==> src/rtl/cov_stream.sv <==
// Streaming 3-axis mean/covariance over N = 2^LOG2N points: buffer points, register means,
// accumulate centred products one point per cycle, then scale by 1/N. Results held until out_ready.
module cov_stream #(
  parameter int DW    = 10,
  parameter int LOG2N = 4
) (
  input  logic                          clk,
  input  logic                          rst,
  input  logic                          start,
  input  logic                          in_valid,
  output logic                          in_ready,
  input  logic signed [DW-1:0]          data_in_x,
  input  logic signed [DW-1:0]          data_in_y,
  input  logic signed [DW-1:0]          data_in_z,
  output logic                          out_valid,
  input  logic                          out_ready,
  output logic signed [DW+LOG2N-1:0]    mean_x,
  output logic signed [DW+LOG2N-1:0]    mean_y,
  output logic signed [DW+LOG2N-1:0]    mean_z,
  output logic signed [2*DW+1:0]        covXX,
  output logic signed [2*DW+1:0]        covXY,
  output logic signed [2*DW+1:0]        covXZ,
  output logic signed [2*DW+1:0]        covYY,
  output logic signed [2*DW+1:0]        covYZ,
  output logic signed [2*DW+1:0]        covZZ,
  output logic                          busy
);

  localparam int N  = 1 << LOG2N;
  localparam int SW = DW + LOG2N;
  localparam int OW = 2 * DW + 2;
  localparam int AW = OW + LOG2N;
  localparam logic [LOG2N-1:0] CNT_LAST = LOG2N'(N - 1);

  typedef enum logic [2:0] {
    S_IDLE, S_LOAD, S_MEAN, S_ACC, S_SCALE, S_DONE
  } state_t;

  state_t                r_state;
  state_t                w_next;
  logic [LOG2N-1:0]      r_cnt;
  logic signed [SW-1:0]  r_sum  [3];
  logic signed [SW-1:0]  r_mean [3];
  logic signed [AW-1:0]  r_acc  [6];
  logic signed [OW-1:0]  r_cov  [6];
  logic signed [DW-1:0]  r_buf  [3][N];
  logic signed [DW-1:0]  w_in   [3];
  logic signed [AW-1:0]  w_d    [3];
  logic signed [AW-1:0]  w_p    [6];

  assign w_in[0] = data_in_x;
  assign w_in[1] = data_in_y;
  assign w_in[2] = data_in_z;

  always_comb begin
    w_next    = r_state;
    in_ready  = 1'b0;
    out_valid = 1'b0;
    busy      = (r_state != S_IDLE);
    case (r_state)
      S_IDLE:  if (start) w_next = S_LOAD;
      S_LOAD: begin
        in_ready = 1'b1;
        if (in_valid && r_cnt == CNT_LAST) w_next = S_MEAN;
      end
      S_MEAN:  w_next = S_ACC;
      S_ACC:   if (r_cnt == CNT_LAST) w_next = S_SCALE;
      S_SCALE: w_next = S_DONE;
      S_DONE: begin
        out_valid = 1'b1;
        if (out_ready) w_next = S_IDLE;
      end
      default: w_next = S_IDLE;
    endcase
  end

  // Differences are formed at accumulator width: |p - mean| <= 2^DW, so each product fits in AW bits.
  always_comb begin
    for (int a = 0; a < 3; a++) begin
      w_d[a] = {{(AW-DW){r_buf[a][r_cnt][DW-1]}}, r_buf[a][r_cnt]}
             - {{(AW-SW){r_mean[a][SW-1]}}, r_mean[a]};
    end
    w_p[0] = w_d[0] * w_d[0];
    w_p[1] = w_d[0] * w_d[1];
    w_p[2] = w_d[0] * w_d[2];
    w_p[3] = w_d[1] * w_d[1];
    w_p[4] = w_d[1] * w_d[2];
    w_p[5] = w_d[2] * w_d[2];
  end

  always_ff @(posedge clk) begin
    if (r_state == S_LOAD && in_valid) begin
      for (int a = 0; a < 3; a++) r_buf[a][r_cnt] <= w_in[a];
    end
  end

  always_ff @(posedge clk or negedge rst) begin
    if (!rst) begin
      r_state <= S_IDLE;
      r_cnt   <= '0;
      for (int a = 0; a < 3; a++) begin
        r_sum[a]  <= '0;
        r_mean[a] <= '0;
      end
      for (int k = 0; k < 6; k++) begin
        r_acc[k] <= '0;
        r_cov[k] <= '0;
      end
    end else begin
      r_state <= w_next;
      case (r_state)
        S_IDLE: begin
          if (start) begin
            r_cnt <= '0;
            for (int a = 0; a < 3; a++) r_sum[a] <= '0;
            for (int k = 0; k < 6; k++) r_acc[k] <= '0;
          end
        end
        S_LOAD: begin
          if (in_valid) begin
            r_cnt <= r_cnt + 1'b1;
            for (int a = 0; a < 3; a++)
              r_sum[a] <= r_sum[a] + {{LOG2N{w_in[a][DW-1]}}, w_in[a]};
          end
        end
        S_MEAN: begin
          r_cnt <= '0;
          for (int a = 0; a < 3; a++) r_mean[a] <= r_sum[a] >>> LOG2N;
        end
        S_ACC: begin
          r_cnt <= r_cnt + 1'b1;
          for (int k = 0; k < 6; k++) r_acc[k] <= r_acc[k] + w_p[k];
        end
        S_SCALE: begin
          for (int k = 0; k < 6; k++) r_cov[k] <= OW'(r_acc[k] >>> LOG2N);
        end
        default: ;
      endcase
    end
  end

  assign mean_x = r_mean[0];
  assign mean_y = r_mean[1];
  assign mean_z = r_mean[2];
  assign covXX  = r_cov[0];
  assign covXY  = r_cov[1];
  assign covXZ  = r_cov[2];
  assign covYY  = r_cov[3];
  assign covYZ  = r_cov[4];
  assign covZZ  = r_cov[5];

endmodule

==> config.mk <==
export PLATFORM = ihp-sg13g2
export DESIGN_NAME = cov_stream
export DESIGN_NICKNAME = d
export VERILOG_FILES = /design/src/rtl/cov_stream.sv
export SDC_FILE = /design/constraint.sdc
export NUM_CORES = 2
export LEC_CHECK = 0
export BUFFER_PORTS_ARGS = -buffer_cell sg13g2_buf_2
export CAP_MARGIN = 20
export CORE_MARGIN = 22
export CORE_UTILIZATION = 56
export CTS_CLUSTER_SIZE = 8
export DETAILED_ROUTE_END_ITERATION = 7
export PLACE_DENSITY = 0.73
export SYNTH_ARGS = -nofsm -noshare
export SYNTH_HDL_FRONTEND = slang
export SYNTH_SLANG_ARGS = --single-unit
==> constraint.sdc <==
create_clock -name clk -period 14.9 [get_ports clk]
set_clock_uncertainty 0.15 [all_clocks]
set_input_delay 4.47 -clock clk [delete_from_list [all_inputs] [get_ports clk]]
set_output_delay 4.47 -clock clk [all_outputs]
set_load 0.1 [all_outputs]
==> impl_metrics.ini <==
[critical_path]
cpMostUsedCell = buf_1
critical_path_buf_inv_count = 8
worst_ep_required_time_ps = 15010
regToRegStartpoint = r_cnt[1]$_DFFE_PN0P_
setup.worst_path.end_class = flip-flop
worst-path-max-fanout = 8
crit-reg2reg-capture = r_acc[51]$_DFFE_PN0P_
max_stage_delay_ps = 760
critical_path_cell_count = 42
critical_path.endpoint = r_acc[51]$_DFFE_PN0P_
cp-startpoint = r_cnt[1]$_DFFE_PN0P_
reg2reg_slack_ps = 5910
ff2ff_path_depth = 42
crit_path_top_delay_cell = nor3_1
worst_path_dominant_cell_family = simple AND/OR/NAND/NOR gates
criticalPathCategory = reg2reg
critPathLaunchType = flip-flop
critical_path_arrival_ps = 9100

[placement]
place_congestion = 0.5633
hpwl_detailed_um = 321600
port_buffers = 211
placedInstanceArea_um2 = 160600
dp_worst_setup_slack_ps = 6130

[synthesis]
syn_area_um2 = 165600
synth-simple-area-share_pct = 20.89
synth_mux_area_share_pct = 10.89
yosys.area_share.xor_xnor_pct = 13.74
synth.distinct_cells = 43
largest_family_of_logic_cells_by_synthesized_area = simple AND/OR/NAND/NOR gates
yosys_warnings = 2
yosys_register_bits = 847
post_synth_inst_count = 12342
post_synth.cell_area_avg_um2 = 13.42
sequential_element_share_of_the_synthesized_area_pct = 25.06
synth_compound_gate_area_share_pct = 17.73

[finish]
final_cell_area_um2 = 166500
drive_above_1_share_pct = 3.688
layout.nets = 12450
insertedDiodeCount = 0
flow.area_growth_from_synthesis_pct = 0.5258

[floorplanning]
n_tap_cell = 0
fp.dieW_um = 587.8
die-height_um = 587.8
floorplan.initialDensity_pct = 56.38
top_level_ports = 212
core_area_um2 = 293700
placement_rows = 143
design.die.area_um2 = 345500

[clocking]
htree_levels = 4
holdBufCountCts = 0
ctsResizeCount = 0
ctsRootBufferMaster = buf_16
cts-buffers-inserted = 123
clk_pin_slew_ps = 30
cts_setup_buffers = 0
cts_tree = done
cts.sinks = 847
clk_latency_ps = 380
max-clock-path-buffers = 3

[sta]
fanout_violations = 1
worst_margin_slew_ps = 1198
final_critical_path_setup_slack_ps = 5908
finalSetupViolCount = 0
hold_viol = 0
post-route-period-util_pct = 60.35
period_needed_ps = 8992
finalSetupTns_ps = 0
max_slew_margin_pct = 52.22
fmaxAchievable_mhz = 111.2
hold_ws_ps = 130.3
grt_setup_unrepaired = false
slew_viol_final = 0

[route]
metal4WireLength_um = 35900
ant_nets = 0
dr_pass1_iterations = 6
wl_metal3_um = 176600
wl_metal2_um = 186200
routed_wl_um = 401500
route.detailed.vias_per_inst = 7.065
detail_route.drc_violations = 0
detail_route.iter0.violations = 7303
route.vias.total = 87744
drt-wirelength-per-cell_um = 32.32

[global_routing]
grt_first_pass_wirelength_um = 597300
grt.overflow.total = 0
initial_antenna_violation_count = 1
grt_max_degree = 17
grt_pass1_vias = 82382
grt.total_usage_pct = 14.39

[run_status]
run_status = finished, violations left
failed_checks = fanout limit

[flow_run]
timing.max_cap.violations = 0

[min_path]
worst_hold_check_path_type = reg2reg
==> worst min-delay path by stage <==
stage                     depth (start not counted)                 endpoint               startpoint  slack, ps
after global routing                              2  r_buf[0][241]$_DFFE_PP_  r_buf[0][241]$_DFFE_PP_        150
after floorplan                                   2  r_buf[0][101]$_DFFE_PP_  r_buf[0][101]$_DFFE_PP_        110
after CTS                                         2     covYY[2]$_DFFE_PN0P_     covYY[2]$_DFFE_PN0P_        130
after global placement                            2  r_buf[0][161]$_DFFE_PP_  r_buf[0][161]$_DFFE_PP_        120
final                                             2     covZZ[2]$_DFFE_PN0P_     covZZ[2]$_DFFE_PN0P_        130
after detailed placement                          2  r_buf[0][201]$_DFFE_PP_  r_buf[0][201]$_DFFE_PP_        130
==> layout make-up <==
class                   count  area [um^2]
clock buffers             129         5851
inverters                 287         1573
flip-flops and latches    847        41490
tie cells                 480         3484
repair buffers           1231         9317
clock inverters             1        5.443
multi-input cells        9445       104700
fillers                 16376       127200
==> placed cells by master, fill, tap and decap left out, types with 126 or more instances in the layout <==
cell type / synthesis / layout
a22oi_1: 235 / 235
nor2_1: 1013 / 1013
nand2b_1: 179 / 179
nor2b_1: 174 / 174
dfrbpq_1: 847 / 847
a21oi_1: 827 / 827
o21ai_1: 1385 / 1385
nand3_1: 423 / 423
mux2_1: 727 / 727
a221oi_1: 191 / 191
xnor2_1: 1256 / 1256
xor2_1: 311 / 311
tiehi: 1 / 480
nor3_1: 257 / 257
buf_1: 1092 / 1020
nand2_1: 1247 / 1247
and2_1: 187 / 187
buf_2: 305 / 211
inv_1: 281 / 282
a21o_1: 275 / 275
buf_16: 18 / 129
mux4_1: 126 / 126
==> worst min-delay path, stage by stage (launching register included) <==
cell and delay [ps]:
dfrbpq_1 170, nand2_1 30, o21ai_1 40
==> metrics by stage <==
stage	util, %	instances
final	56.68	12420
after global routing	56.68	12420
after CTS	56.68	12420
after detailed placement	54.68	12290
after global placement	54.68	12290
after floorplan	-	12821
==> cell usage after synthesis (all sizes together) <==
master  number  share of area, %
nor3       291               1.7
nand3b      38              0.29
and2       187               1.0
or2        122              0.67
nand4      110              0.72
xnor2     1256                11
nand2b     179              0.98
buf       1762                11
a22oi      235               1.5
nor2b      175              0.96
nor2      1024               4.5
nand3      423               2.3
mux2       729               8.0
or4         16              0.14
mux4       126               2.9
inv        287              0.95
nand2     1263               5.6
nor4        65              0.50
dfrbpq     847                25
a21o       278               2.1
and4        40              0.35
a21oi      857               4.8
o21ai     1385               7.6
and3        69              0.53
a221oi     191               1.7
or3         75              0.58
xor2       311               2.7
tiehi        1            0.0044
==> flip-flops by register name, indices dropped and copies added, names as in the netlist <==
name	flops
r_buf	480
r_acc	156
r_sum	42
covXX	22
covXY	22
covXZ	22
covYY	22
covYZ	22
covZZ	22
mean_x	10
mean_y	10
mean_z	10
r_cnt	4
r_state	3
==> metal layers <==
metal / GRT usage (%) / share of wire [%] / vias up
Metal5: 0.1626 / 0.67 / -
Metal4: 1.431 / 8.9 / 207
Metal3: 23.19 / 44 / 4817
Metal2: 33.87 / 46 / 40785
Metal1: - / - / 41935
==> cell families after synthesis <==
kind of cell | Yosys count
simple gates | 4077
compound gates | 2946
buf+inv | 2049
xor+xnor | 1567
mux | 855
flops | 847
other cells | 1
Power is not shown: default switching activity piles up to over one toggle a cycle in this logic, so the estimate is an artifact.
